File: config.mk
export PLATFORM = ihp-sg13g2
export DESIGN_NAME = load_store_unit_flat
export DESIGN_NICKNAME = d
export VERILOG_FILES = /design/src/rtl/load_store_unit_if.sv /design/src/rtl/load_store_unit.sv /design/src/flat_wrapper.sv
export SDC_FILE = /design/constraint.sdc
export NUM_CORES = 1
export LEC_CHECK = 0
export BUFFER_PORTS_ARGS = -buffer_cell sg13g2_buf_2
export CAP_MARGIN = 20
export CORE_ASPECT_RATIO = 0.5
export CORE_MARGIN = 17
export CORE_UTILIZATION = 44
export CTS_CLUSTER_DIAMETER = 60
export DETAILED_ROUTE_END_ITERATION = 8
export HOLD_SLACK_MARGIN = 0.15
export PLACE_DENSITY = 0.79
export SKIP_CTS_REPAIR_TIMING = 1
export SLEW_MARGIN = 20
export SYNTH_ARGS = -nofsm -noshare
export SYNTH_HDL_FRONTEND = slang
export SYNTH_SLANG_ARGS = --single-unit
File: constraint.sdc
create_clock -name clk -period 1.35 [get_ports clk]
set_clock_uncertainty 0.2 [all_clocks]
set_input_delay 0.3375 -clock clk [delete_from_list [all_inputs] [get_ports clk]]
set_output_delay 0.3375 -clock clk [all_outputs]
set_load 0.05 [all_outputs]
File: src/rtl/load_store_unit_if.sv
// CPU-side request/response and memory-controller bus for load_store_unit.
// slave = the unit itself; master = the environment (execute stage + memory).
interface load_store_unit_if #(
  parameter int ADDR_W = 32
);
  logic              req_valid;
  logic              req_ready;
  logic              req_write;
  logic [2:0]        req_funct3;
  logic [ADDR_W-1:0] req_addr;
  logic [31:0]       req_wdata;
  logic              resp_valid;
  logic [31:0]       resp_rdata;
  logic              resp_fault;
  logic [ADDR_W-1:0] mem_addr;
  logic [2:0]        mem_write_enable;
  logic [31:0]       mem_data_in;
  logic [31:0]       mem_data_out;

  modport slave (
    input  req_valid, req_write, req_funct3, req_addr, req_wdata, mem_data_out,
    output req_ready, resp_valid, resp_rdata, resp_fault,
           mem_addr, mem_write_enable, mem_data_in
  );

  modport master (
    output req_valid, req_write, req_funct3, req_addr, req_wdata, mem_data_out,
    input  req_ready, resp_valid, resp_rdata, resp_fault,
           mem_addr, mem_write_enable, mem_data_in
  );
endinterface

File: src/rtl/load_store_unit.sv
// Load/store sequencer between execute stage and memory_controller.
// Optional LSU_MISALIGNED_SPLIT_EN splits misaligned half/word accesses into byte accesses.
module load_store_unit #(
  parameter int          ADDR_W      = 32,
  parameter logic [31:0] FAULT_RDATA = 32'h0
) (
  input  logic             clk,
  input  logic             rst_n,
  load_store_unit_if.slave bus
);

`ifdef LSU_MISALIGNED_SPLIT_EN
  typedef enum logic [1:0] {IDLE = 2'd0, ACCESS = 2'd1, RESP = 2'd2, SPLIT = 2'd3} state_t;
`else
  typedef enum logic [1:0] {IDLE = 2'd0, ACCESS = 2'd1, RESP = 2'd2} state_t;
`endif

  typedef struct packed {
    logic       write;
    logic [2:0] funct3;
  } req_t;

  state_t            state, state_nxt;
  req_t              r_req;
  logic              accept;
  logic              f3_ok, misal, fault_in;
  logic [2:0]        we_enc;
  logic [31:0]       ld_word;

  logic              resp_valid_q, resp_fault_q;
  logic [31:0]       resp_rdata_q;
  logic [ADDR_W-1:0] mem_addr_q;
  logic [2:0]        mem_we_q;
  logic [31:0]       mem_data_in_q;

`ifdef LSU_MISALIGNED_SPLIT_EN
  logic              split_in;
  logic [ADDR_W-1:0] r_addr;
  logic [31:0]       r_wdata;
  logic [31:0]       sp_data;
  logic [1:0]        cnt, r_last;
`endif

  assign accept = bus.req_valid && (state == IDLE);

  always_comb begin
    f3_ok = 1'b0;
    case (bus.req_funct3)
      3'b000, 3'b001, 3'b010: f3_ok = 1'b1;
      3'b100, 3'b101:         f3_ok = !bus.req_write;
      default:                f3_ok = 1'b0;
    endcase
    misal = ((bus.req_funct3[1:0] == 2'b01) && bus.req_addr[0]) ||
            ((bus.req_funct3[1:0] == 2'b10) && (bus.req_addr[1:0] != 2'b00));
    case (bus.req_funct3[1:0])
      2'b00:   we_enc = 3'b100;
      2'b01:   we_enc = 3'b010;
      default: we_enc = 3'b001;
    endcase
`ifdef LSU_MISALIGNED_SPLIT_EN
    fault_in = !f3_ok;
    split_in = f3_ok && misal;
`else
    fault_in = !f3_ok || misal;
`endif
  end

  function automatic logic [31:0] extend(input logic [2:0] f3, input logic [31:0] d);
    case (f3)
      3'b000:  extend = {{24{d[7]}}, d[7:0]};
      3'b001:  extend = {{16{d[15]}}, d[15:0]};
      3'b100:  extend = {24'h0, d[7:0]};
      3'b101:  extend = {16'h0, d[15:0]};
      default: extend = d;
    endcase
  endfunction

  // In SPLIT the current byte is merged into the partially assembled word
  always_comb begin
    ld_word = bus.mem_data_out;
`ifdef LSU_MISALIGNED_SPLIT_EN
    if (state == SPLIT) begin
      ld_word = sp_data;
      ld_word[{cnt, 3'b000} +: 8] = bus.mem_data_out[7:0];
    end
`endif
  end

  always_ff @(posedge clk or negedge rst_n) begin
    if (!rst_n) state <= IDLE;
    else        state <= state_nxt;
  end

  always_comb begin
    state_nxt = state;
    case (state)
      IDLE: if (accept) begin
        if (fault_in) state_nxt = RESP;
`ifdef LSU_MISALIGNED_SPLIT_EN
        else if (split_in) state_nxt = SPLIT;
`endif
        else state_nxt = ACCESS;
      end
      ACCESS: state_nxt = RESP;
      RESP:   state_nxt = IDLE;
`ifdef LSU_MISALIGNED_SPLIT_EN
      SPLIT:  if (cnt == r_last) state_nxt = RESP;
`endif
      default: state_nxt = IDLE;
    endcase
  end

  // Memory-side outputs are registered so they are clean during ACCESS/SPLIT
  always_ff @(posedge clk or negedge rst_n) begin
    if (!rst_n) begin
      r_req         <= '0;
      resp_valid_q  <= 1'b0;
      resp_fault_q  <= 1'b0;
      resp_rdata_q  <= 32'h0;
      mem_addr_q    <= '0;
      mem_we_q      <= 3'b000;
      mem_data_in_q <= 32'h0;
`ifdef LSU_MISALIGNED_SPLIT_EN
      r_addr        <= '0;
      r_wdata       <= 32'h0;
      sp_data       <= 32'h0;
      cnt           <= 2'd0;
      r_last        <= 2'd0;
`endif
    end else begin
      resp_valid_q <= 1'b0;
      case (state)
        IDLE: if (accept) begin
          r_req <= '{write: bus.req_write, funct3: bus.req_funct3};
          if (fault_in) begin
            resp_valid_q <= 1'b1;
            resp_fault_q <= 1'b1;
            resp_rdata_q <= FAULT_RDATA;
          end else begin
            mem_addr_q    <= bus.req_addr;
            mem_data_in_q <= bus.req_wdata;
            mem_we_q      <= bus.req_write ? we_enc : 3'b000;
`ifdef LSU_MISALIGNED_SPLIT_EN
            r_addr  <= bus.req_addr;
            r_wdata <= bus.req_wdata;
            sp_data <= 32'h0;
            cnt     <= 2'd0;
            r_last  <= (bus.req_funct3[1:0] == 2'b01) ? 2'd1 : 2'd3;
            if (split_in) begin
              mem_data_in_q <= {24'h0, bus.req_wdata[7:0]};
              mem_we_q      <= bus.req_write ? 3'b100 : 3'b000;
            end
`endif
          end
        end
        ACCESS: begin
          mem_we_q     <= 3'b000;
          resp_valid_q <= 1'b1;
          resp_fault_q <= 1'b0;
          resp_rdata_q <= r_req.write ? 32'h0 : extend(r_req.funct3, ld_word);
        end
`ifdef LSU_MISALIGNED_SPLIT_EN
        SPLIT: begin
          sp_data <= ld_word;
          if (cnt == r_last) begin
            mem_we_q     <= 3'b000;
            resp_valid_q <= 1'b1;
            resp_fault_q <= 1'b0;
            resp_rdata_q <= r_req.write ? 32'h0 : extend(r_req.funct3, ld_word);
          end else begin
            cnt           <= cnt + 2'd1;
            mem_addr_q    <= r_addr + ADDR_W'(cnt) + ADDR_W'(1);
            mem_data_in_q <= {24'h0, r_wdata[{cnt + 2'd1, 3'b000} +: 8]};
          end
        end
`endif
        default: ;
      endcase
    end
  end

  assign bus.req_ready        = (state == IDLE);
  assign bus.resp_valid       = resp_valid_q;
  assign bus.resp_fault       = resp_fault_q;
  assign bus.resp_rdata       = resp_rdata_q;
  assign bus.mem_addr         = mem_addr_q;
  assign bus.mem_write_enable = mem_we_q;
  assign bus.mem_data_in      = mem_data_in_q;

endmodule

File: src/flat_wrapper.sv
// flat-port wrapper written by rule: the top's interface ports become plain ports
module load_store_unit_flat 
#(
  parameter int          ADDR_W      = 32,
  parameter logic [31:0] FAULT_RDATA = 32'h0
)
  (clk, rst_n, bus_req_valid, bus_req_write, bus_req_funct3, bus_req_addr, bus_req_wdata, bus_mem_data_out, bus_req_ready, bus_resp_valid, bus_resp_rdata, bus_resp_fault, bus_mem_addr, bus_mem_write_enable, bus_mem_data_in);
  load_store_unit_if #(.ADDR_W(ADDR_W)) bus_i ();
  input  logic clk;
  input  logic rst_n;
  input wire logic [$bits(bus_i.req_valid)-1:0] bus_req_valid;
  input wire logic [$bits(bus_i.req_write)-1:0] bus_req_write;
  input wire logic [$bits(bus_i.req_funct3)-1:0] bus_req_funct3;
  input wire logic [$bits(bus_i.req_addr)-1:0] bus_req_addr;
  input wire logic [$bits(bus_i.req_wdata)-1:0] bus_req_wdata;
  input wire logic [$bits(bus_i.mem_data_out)-1:0] bus_mem_data_out;
  output wire logic [$bits(bus_i.req_ready)-1:0] bus_req_ready;
  output wire logic [$bits(bus_i.resp_valid)-1:0] bus_resp_valid;
  output wire logic [$bits(bus_i.resp_rdata)-1:0] bus_resp_rdata;
  output wire logic [$bits(bus_i.resp_fault)-1:0] bus_resp_fault;
  output wire logic [$bits(bus_i.mem_addr)-1:0] bus_mem_addr;
  output wire logic [$bits(bus_i.mem_write_enable)-1:0] bus_mem_write_enable;
  output wire logic [$bits(bus_i.mem_data_in)-1:0] bus_mem_data_in;
  assign bus_i.req_valid = bus_req_valid;
  assign bus_i.req_write = bus_req_write;
  assign bus_i.req_funct3 = bus_req_funct3;
  assign bus_i.req_addr = bus_req_addr;
  assign bus_i.req_wdata = bus_req_wdata;
  assign bus_i.mem_data_out = bus_mem_data_out;
  assign bus_req_ready = bus_i.req_ready;
  assign bus_resp_valid = bus_i.resp_valid;
  assign bus_resp_rdata = bus_i.resp_rdata;
  assign bus_resp_fault = bus_i.resp_fault;
  assign bus_mem_addr = bus_i.mem_addr;
  assign bus_mem_write_enable = bus_i.mem_write_enable;
  assign bus_mem_data_in = bus_i.mem_data_in;
  load_store_unit #(.ADDR_W(ADDR_W), .FAULT_RDATA(FAULT_RDATA)) u_core (.clk(clk), .rst_n(rst_n), .bus(bus_i));
endmodule
File: ihp-sg13g2_excerpts/config.mk
# From ihp-sg13g2/config.mk (excerpt)
# The design's config.mk overrides what is set with ?=.
export DONT_USE_CELLS += \
sg13g2_lgcp_1 \
sg13g2_sighold \
sg13g2_slgcp_1 \
sg13g2_dfrbp_2
export IO_PLACER_V ?= Metal2
export IO_PLACER_H ?= Metal3
export CORE_MARGIN ?= 17.5
export PLACE_DENSITY ?= 0.65
export MIN_ROUTING_LAYER    ?= Metal2
export MAX_ROUTING_LAYER    ?= Metal5
File: ihp-sg13g2_excerpts/tech.lef
# From ihp-sg13g2/lef/sg13g2_tech.lef (excerpt)
LAYER Metal2
  TYPE ROUTING ;
  DIRECTION VERTICAL ;
  PITCH 0.48 ;
  WIDTH 0.20 ;
END Metal2
LAYER Metal3
  TYPE ROUTING ;
  DIRECTION HORIZONTAL ;
  PITCH 0.42 ;
  WIDTH 0.20 ;
END Metal3
LAYER Metal4
  TYPE ROUTING ;
  DIRECTION VERTICAL ;
  PITCH 0.48 ;
  WIDTH 0.20 ;
END Metal4
LAYER Metal5
  TYPE ROUTING ;
  DIRECTION HORIZONTAL ;
  PITCH 0.42 ;
  WIDTH 0.20 ;
END Metal5
# From ihp-sg13g2/lef/sg13g2_stdcell.lef (excerpt)
SITE CoreSite
  CLASS CORE ;
  SIZE 0.48 BY 3.78 ;
END CoreSite
File: ihp-sg13g2_excerpts/setRC.tcl
# From ihp-sg13g2/setRC.tcl (excerpt)
# kohm/um and pF/um, for estimates until the routed wires are extracted.
set_layer_rc -layer Metal2 -resistance 2.53519E-03 -capacitance 1.69121E-04
set_layer_rc -layer Metal3 -resistance 1.54329E-03 -capacitance 1.82832E-04
set_layer_rc -layer Metal4 -resistance 6.31424E-04 -capacitance 1.66454E-04
set_layer_rc -layer Metal5 -resistance 6.84051E-04 -capacitance 8.57431E-05
set_wire_rc -signal -resistance 2.07259E-03 -capacitance 1.73072E-04
set_wire_rc -clock -resistance 2.48603E-03 -capacitance 1.44812E-04
File: ihp-sg13g2_excerpts/cells.lib
/* Parts of the Liberty data used for synthesis and timing (excerpt, values as in the source). It
   holds, for a selection of cell families, the type with the most instances after synthesis. Some
   cells of the worst setup path after layout are included. Some of that path's arcs have their
   delay table, with only the index points near the path's slews and loads. The other tables are
   samples, cut to their first index points. Everything else is left out. */
/* ihp-sg13g2/lib/sg13g2_stdcell_typ_1p20V_25C.lib */
library (sg13g2_stdcell_typ_1p20V_25C) {
  delay_model : table_lookup;
  capacitive_load_unit (1,pf);
  leakage_power_unit : "1pW";
  time_unit : "1ns";
  voltage_unit : "1V";
  nom_temperature : 25;
  nom_voltage : 1.2;
  operating_conditions (sg13g2_stdcell_typ_1p20V_25C) {
    process : 1;
    temperature : 25;
    voltage : 1.2;
  }
  power_lut_template (POWER_7x7ds1) {
    variable_1 : input_transition_time;
    variable_2 : total_output_net_capacitance;
  }
  lu_table_template (TIMING_DELAY_7x7ds1) {
    variable_1 : input_net_transition;
    variable_2 : total_output_net_capacitance;
  }
  power_lut_template (passive_POWER_7x1ds1) {
    variable_1 : input_transition_time;
  }
  cell (sg13g2_a21oi_1) {
    area : 9.072;
    cell_leakage_power : 114.477;
    pin (Y) {
      direction : "output";
      function : "!((A1*A2)+B1)";
      max_capacitance : 0.3;
      timing () {
        related_pin : "A1";
        timing_sense : negative_unate;
        timing_type : combinational;
        cell_rise (TIMING_DELAY_7x7ds1) {
          index_1 ("0.0966, 0.174");
          index_2 ("0.001, 0.0234");
          values ( \
            "0.0726478, 0.211162", \
            "0.0867366, 0.238452" \
          );
        }
      }
    }
    pin (A1) {
      direction : "input";
      capacitance : 0.00301392;
    }
    pin (A2) {
      direction : "input";
      capacitance : 0.00304949;
    }
    pin (B1) {
      direction : "input";
      capacitance : 0.00287829;
    }
  }
  cell (sg13g2_buf_2) {
    area : 9.072;
    pin (X) {
      direction : "output";
      function : "A";
      max_capacitance : 0.6;
      timing () {
        related_pin : "A";
        timing_sense : positive_unate;
        timing_type : combinational;
        cell_rise (TIMING_DELAY_7x7ds1) {
          index_1 ("0.0186, 0.0966, 0.174");
          index_2 ("0.001, 0.0468");
          values ( \
            "0.0560683, 0.126202", \
            "0.0935084, 0.164723", \
            "0.117733, 0.190429" \
          );
        }
      }
    }
    pin (A) {
      direction : "input";
      capacitance : 0.00261926;
    }
  }
  cell (sg13g2_dfrbpq_1) {
    area : 48.9888;
    cell_leakage_power : 510.516;
    pin (Q) {
      direction : "output";
      function : "IQ";
      max_capacitance : 0.3;
    }
    pin (CLK) {
      direction : "input";
      capacitance : 0.00276968;
      internal_power () {
        rise_power (passive_POWER_7x1ds1) {
          index_1 ("0.0186, 0.0966, 0.174");
          values ( \
            "0.0110468, 0.0106605, 0.0106869" \
          );
        }
      }
    }
    pin (D) {
      direction : "input";
      capacitance : 0.00141962;
    }
    pin (RESET_B) {
      direction : "input";
      capacitance : 0.00508666;
    }
    ff (IQ,IQN) {
      clear : "RESET_B'";
      clocked_on : "CLK";
      next_state : "D";
    }
  }
  cell (sg13g2_dlygate4sd3_1) {
    area : 16.3296;
    pin (X) {
      direction : "output";
      function : "A";
      max_capacitance : 0.3;
      timing () {
        related_pin : "A";
        timing_sense : positive_unate;
        timing_type : combinational;
        cell_rise (TIMING_DELAY_7x7ds1) {
          index_1 ("0.0186, 0.0966");
          index_2 ("0.001, 0.0234");
          values ( \
            "0.345051, 0.422955", \
            "0.385669, 0.463611" \
          );
        }
      }
    }
    pin (A) {
      direction : "input";
      capacitance : 0.00150175;
    }
  }
  cell (sg13g2_inv_1) {
    area : 5.4432;
    pin (Y) {
      direction : "output";
      function : "!(A)";
      max_capacitance : 0.3;
      timing () {
        related_pin : "A";
        timing_sense : negative_unate;
        timing_type : combinational;
        cell_fall (TIMING_DELAY_7x7ds1) {
          index_1 ("0.0186, 0.0966, 0.174");
          index_2 ("0.001, 0.0234");
          values ( \
            "0.0198838, 0.0721482", \
            "0.0396842, 0.11785", \
            "0.0504068, 0.151895" \
          );
        }
      }
    }
    pin (A) {
      direction : "input";
      capacitance : 0.00286745;
    }
  }
  cell (sg13g2_mux2_1) {
    area : 18.144;
    cell_leakage_power : 246.339;
    pin (X) {
      direction : "output";
      function : "(!S*A0)+(S*A1)";
      max_capacitance : 0.3;
      internal_power () {
        related_pin : "S";
        rise_power (POWER_7x7ds1) {
          index_1 ("0.0186, 0.0966, 0.174");
          index_2 ("0.001, 0.0234, 0.039");
          values ( \
            "0.00907677, 0.00945737, 0.00948487", \
            "0.00898543, 0.00934673, 0.00940513", \
            "0.00895423, 0.00924473, 0.00930633" \
          );
        }
      }
    }
    pin (A0) {
      direction : "input";
      capacitance : 0.00278055;
    }
    pin (A1) {
      direction : "input";
      capacitance : 0.00288461;
    }
    pin (S) {
      direction : "input";
      capacitance : 0.00505031;
    }
  }
  cell (sg13g2_nand2b_1) {
    area : 9.072;
    pin (Y) {
      direction : "output";
      function : "!(!A_N*B)";
      max_capacitance : 0.3;
      timing () {
        related_pin : "A_N";
        timing_sense : positive_unate;
        timing_type : combinational;
        cell_rise (TIMING_DELAY_7x7ds1) {
          index_1 ("0.0186, 0.0966");
          index_2 ("0.001, 0.0234, 0.039");
          values ( \
            "0.0520899, 0.117563, 0.161084", \
            "0.0854411, 0.151485, 0.195193" \
          );
        }
      }
    }
    pin (A_N) {
      direction : "input";
      capacitance : 0.00224218;
    }
    pin (B) {
      direction : "input";
      capacitance : 0.00302537;
    }
  }
  cell (sg13g2_nand3_1) {
    area : 9.072;
    cell_leakage_power : 87.1848;
    pin (Y) {
      direction : "output";
      function : "!(A*B*C)";
      max_capacitance : 0.3;
    }
    pin (A) {
      direction : "input";
      capacitance : 0.00287977;
    }
    pin (B) {
      direction : "input";
      capacitance : 0.00300949;
    }
    pin (C) {
      direction : "input";
      capacitance : 0.00297917;
    }
  }
  cell (sg13g2_o21ai_1) {
    area : 9.072;
    cell_leakage_power : 126.64;
    pin (Y) {
      direction : "output";
      function : "!((A1+A2)*B1)";
      max_capacitance : 0.3;
    }
    pin (A1) {
      direction : "input";
      capacitance : 0.00337155;
    }
    pin (A2) {
      direction : "input";
      capacitance : 0.0033406;
    }
    pin (B1) {
      direction : "input";
      capacitance : 0.00320963;
    }
  }
  cell (sg13g2_or4_1) {
    area : 14.5152;
    pin (X) {
      direction : "output";
      function : "(A+B+C+D)";
      max_capacitance : 0.3;
      timing () {
        related_pin : "C";
        timing_sense : positive_unate;
        timing_type : combinational;
        cell_fall (TIMING_DELAY_7x7ds1) {
          index_1 ("0.0186, 0.0966");
          index_2 ("0.0234, 0.039");
          values ( \
            "0.252877, 0.294672", \
            "0.279143, 0.320768" \
          );
        }
      }
    }
    pin (A) {
      direction : "input";
      capacitance : 0.00258785;
    }
    pin (B) {
      direction : "input";
      capacitance : 0.00249715;
    }
    pin (C) {
      direction : "input";
      capacitance : 0.00246439;
    }
    pin (D) {
      direction : "input";
      capacitance : 0.00238229;
    }
  }
}
* Cells and area after synthesis, for the excerpt's cell types
** Cells by type
- dfrbpq_1 :: number 107, total area 5241.8 µm²
- mux2_1 :: number 63, total area 1143.1 µm²
- nand3_1 :: number 32, total area 290.3 µm²
- o21ai_1 :: number 31, total area 281.2 µm²
- a21oi_1 :: number 24, total area 217.7 µm²
- nand2b_1 :: number 17, total area 154.2 µm²
- inv_1 :: number 2, total area 10.9 µm²
- or4_1 :: number 1, total area 14.5 µm²
- buf_2 :: number 1, total area 9.1 µm²
- types not in the excerpt (17) :: number 58, total area 903.6 µm²
- all cells :: number 336, total area 8266.4 µm²

* Slew, load and delay along the final worst setup path
With extracted wires. A load is pins plus wire; the timer also models wire resistance, so a delay can differ from the table's value at that load.
** Launch
- Path type :: in2reg
- Arrival at the input port :: 0.3375 ns
** Arc by arc
- buf_2 :: timing arc A->X, edges rise->rise, wire delay to the input 0.0000 ns, input transition 0.0001 ns, load 0.0121 pF, cell delay 0.0640 ns
- dlygate4sd3_1 :: timing arc A->X, edges rise->rise, wire delay to the input 0.0002 ns, input transition 0.0345 ns, load 0.0070 pF, cell delay 0.3743 ns
- inv_1 :: timing arc A->Y, edges rise->fall, wire delay to the input 0.0001 ns, input transition 0.0487 ns, load 0.0077 pF, cell delay 0.0462 ns
- or4_1 :: timing arc C->X, edges fall->fall, wire delay to the input 0.0001 ns, input transition 0.0345 ns, load 0.0348 pF, cell delay 0.2882 ns
- a21oi_1 :: timing arc A1->Y, edges fall->rise, wire delay to the input 0.0009 ns, input transition 0.1377 ns, load 0.0050 pF, cell delay 0.1058 ns
- nand2b_1 :: timing arc A_N->Y, edges rise->rise, wire delay to the input 0.0001 ns, input transition 0.0725 ns, load 0.0027 pF, cell delay 0.0801 ns
** End of the path
- Arrival time :: 1.2975 ns
- Required time :: 1.3287 ns
- Path slack :: 0.0312 ns

==> results by group <==
Worst setup path
  • Slowest stage delay, CP: roughly 0.37 ns
  • Critical-path maximum fanout: 8
  • CP Cell Sequence: buf_2 -> dlygate4sd3_1 -> inv_1 -> or4_1 -> a21oi_1 -> nand2b_1
  • Slowest CP cell: dlygate4sd3_1
  • Crit path required time: approximately 1.3 ns
  • Setup crit start: bus_mem_data_out[7]
  • CP top delay family: buffers and inverters
  • Crit Path Class: input port to flop
  • Worst Path Arrival: ~1.3 ns
  • CP Buf/Inv Count: 3
  • CP Capture Type: flop
  • Reg-to-reg startpoint: u_core.state[1]
  • Type of origin of the critical path: input port

Final layout
  • Layout Area Growth over Synthesis: 59.0%
  • Final net count: roughly 820
  • Ratio of cells with drive above 1 in the final layout: 0.369
  • # diodes: 0
  • Finished Cell Area: around 13000 um^2
  • Finished Core Util: 0.719

Power
  • Psw: roughly 3.1 mW
  • Switching Fraction: 0.272
  • Combinational power share: 0.274
  • Power Total: about 11 mW
  • Internal Pwr Total: approximately 8.3 mW
  • LEAKAGE: roughly 480 nW
  • Power per cell area: 866 nW/um^2
  • Clk pwr share: 0.239
  • Peak VDD IR: 9.78 mV
  • Reg power frac: 0.487

Clocking
  • # clock sinks: ~110
  • TritonCTS clock tree: done
  • Skew-Pair Late Insertion Delay: just under 0.3 ns
  • CTS buffer count: 17
  • Clk root buf: buf_8
  • Reg clk slew, reported paths: around 0.030 ns
  • H-tree levels: 4
  • Deepest clock path buffer count: 2

Timing
  • Slew margin rel.: 0.917
  • Final setup fails: 0
  • Hold Vio Cnt, Final: 0
  • Least-Margin Pin Slew: 0.209 ns
  • Max Slew Vio Count: 0
  • Min Hold Slack: roughly 0.098 ns
  • Tmin final: around 1.3 ns
  • Setup TNS: 0 ns
  • Period utilization: 0.977
  • Max Freq: approximately 760 MHz
  • Max-fanout violation count: 1

Drt
  • WL/cell: between 30 and 40 um
  • Initial drt markers: between 300 and 400
  • Total routed wirelength: 22800 um
  • DR DRC count: 0
  • Via count: 4177
  • Vias/cell: around 5.8
  • Final antenna-violating net count: 0
  • Router iterations before antenna repair: 4

Global routing
  • Largest net degree at the start of global routing: 17
  • Initial antenna violation count: 0
  • First-pass GRT wire length: 26900 um
  • GRT overflow: 0
  • Vias in the first global route: between 3000 and 4000
  • GRT Total Usage: 0.0798

Floorplan
  • Ports: ~200
  • # rows: 25
  • Die area: between 20000 and 30000 um^2
  • Width of the die: around 230 um
  • Tap cell count: 0
  • Vert. Die Dim: between 100 and 150 um
  • Starting density of the core: 0.452
  • Core ar.: between 15000 and 20000 um^2

Yosys
  • Post-synthesis simple-gate area fraction: 0.0830
  • Post-synthesis mux area share: 0.160
  • XOR/XNOR share of the synthesized area: 0
  • Largest family of logic cells by synthesized area: multiplexers
  • YS warnings: 1
  • Syn Nets: ~440
  • Seq/Total Area, Yosys: 0.634
  • Synth Register Bits: roughly 110
  • Syn Area/Cell: 24.6 um^2
  • Compound-Gate Fraction of Synth Area: 0.0621
  • Netlist Area Pre-Place: roughly 8300 um^2
  • Synth cell types: 26
  • Post-Synthesis Cells: roughly 340

Placement
  • RePlAce Congestion: 0.527
  • IO buf count: 204
  • Placed Area: 10400 um^2
  • Detailed placer's ending HPWL: between 10000 and 15000 um

Worst hold path
  • Min-delay worst type: flop to flop
  • Worst hold start: u_core.bus.resp_rdata[25]

Outcome
  • Status: complete, but fails checks
  • Failing checks: max-fanout violations

Run
  • Max_cap viols: 0
power groups by stage:
stage | registers, mW | clock network (mW) | logic, mW
2_1_floorplan | 6.68 | 0 | 0.683
3_3_place_gp | 5.55 | 0 | 2.72
3_5_place_dp | 5.56 | 0 | 2.76
4_1_cts | 5.53 | 2.72 | 2.76
5_1_grt | 5.60 | 2.84 | 3.26
6_report | 5.55 | 2.72 | 3.12
cell usage after synthesis:
cell      count  share of area
nand2b_1     17          0.019
nand2_1       3         0.0026
nor3_1        3         0.0033
mux2_1       63           0.14
or3_2         1         0.0018
buf_1        14          0.012
nor4_1        1         0.0013
nand3_1      32          0.035
inv_1         2         0.0013
mux2_2        9          0.022
nor2_2        2         0.0026
nand2b_2      2         0.0035
and3_1        1         0.0015
buf_8         4          0.011
buf_16        6          0.033
or2_1         1         0.0011
dfrbpq_1    107           0.63
a221oi_1      1         0.0018
and2_1        5         0.0055
nor2b_2       1         0.0015
o21ai_1      31          0.034
or4_1         1         0.0018
buf_2         1         0.0011
nor2_1        3         0.0026
a21oi_1      24          0.026
buf_4         1         0.0018
flip-flops by register name, indices dropped and copies added (netlist names):
register,cells
u_core.bus.mem_addr,32
u_core.bus.mem_data_in,32
u_core.bus.mem_write_enable,3
u_core.bus.resp_fault,1
u_core.bus.resp_rdata,32
u_core.bus.resp_valid,1
u_core.r_req,4
u_core.state,2
cells in the final DEF, fill, tap and decap left out:
master	count
dfrbpq_1	107
nand3_1	32
nand2_1	3
buf_16	17
nor3_1	3
and3_1	1
nor2b_2	1
a21oi_1	24
o21ai_1	31
mux2_1	63
mux2_2	9
buf_2	218
or3_2	1
or2_1	1
nor4_2	1
a221oi_1	1
nor2_2	2
and2_1	5
inv_1	7
nand2b_2	2
buf_4	4
buf_1	37
or4_1	1
dlygate4sd3_1	121
nand2b_1	17
nor2_1	3
buf_8	12
cells by family (layout without fill, tap and decap cells):
| group | after synthesis | in the layout |
|---|---|---|
| flops | 107 | 107 |
| mux | 72 | 72 |
| buf+inv | 28 | 416 |
| compound gates | 56 | 56 |
| simple gates | 73 | 73 |
through the flow:
stage / std cells / setup WS [ns]
after detailed placement: 581 / -0.184
after global routing: 724 / -0.00625
after CTS: 603 / 0.0579
after floorplan: 336 / -0.0214
after global placement: 581 / -0.144
final: 724 / 0.0313
cell type report:
cell class	count	area [um^2]
repair buffers	392	4580
inverters	2	10.9
clock inverters	5	27.2
flip-flops and latches	107	5240
multi-input cells	201	2530
clock buffers	17	749
fillers	693	5130
final timing paths:
| check | endpoint | slack (ns) | cells after the start |
|---|---|---|---|
| hold / removal | u_core.bus.resp_rdata[25] | 0.1 | 2 |
| setup / recovery | u_core.bus.resp_rdata[10] | 0.03 | 6 |
| setup reg to reg | u_core.bus.mem_addr[12] | 0.06 | 6 |
| hold reg to reg | u_core.bus.resp_rdata[25] | 0.1 | 2 |
| max in group asynchronous | u_core.bus.resp_rdata[13] | 0.50 | 3 |
| min in group asynchronous | u_core.bus.mem_addr[25] | 0.18 | 2 |
tightest hold or removal path, stage by stage (launching register included):
cell and delay, ns:
dfrbpq_1 0.18, nand3_1 0.04, o21ai_1 0.04
per-layer routing:
metal,wire (um),track usage,up-vias
Metal5,0,0,-
Metal4,979,0.00132,0
Metal3,7490,0.107,120
Metal2,14400,0.224,2009
Metal1,-,-,2048
(Power assumes the default switching activity.)
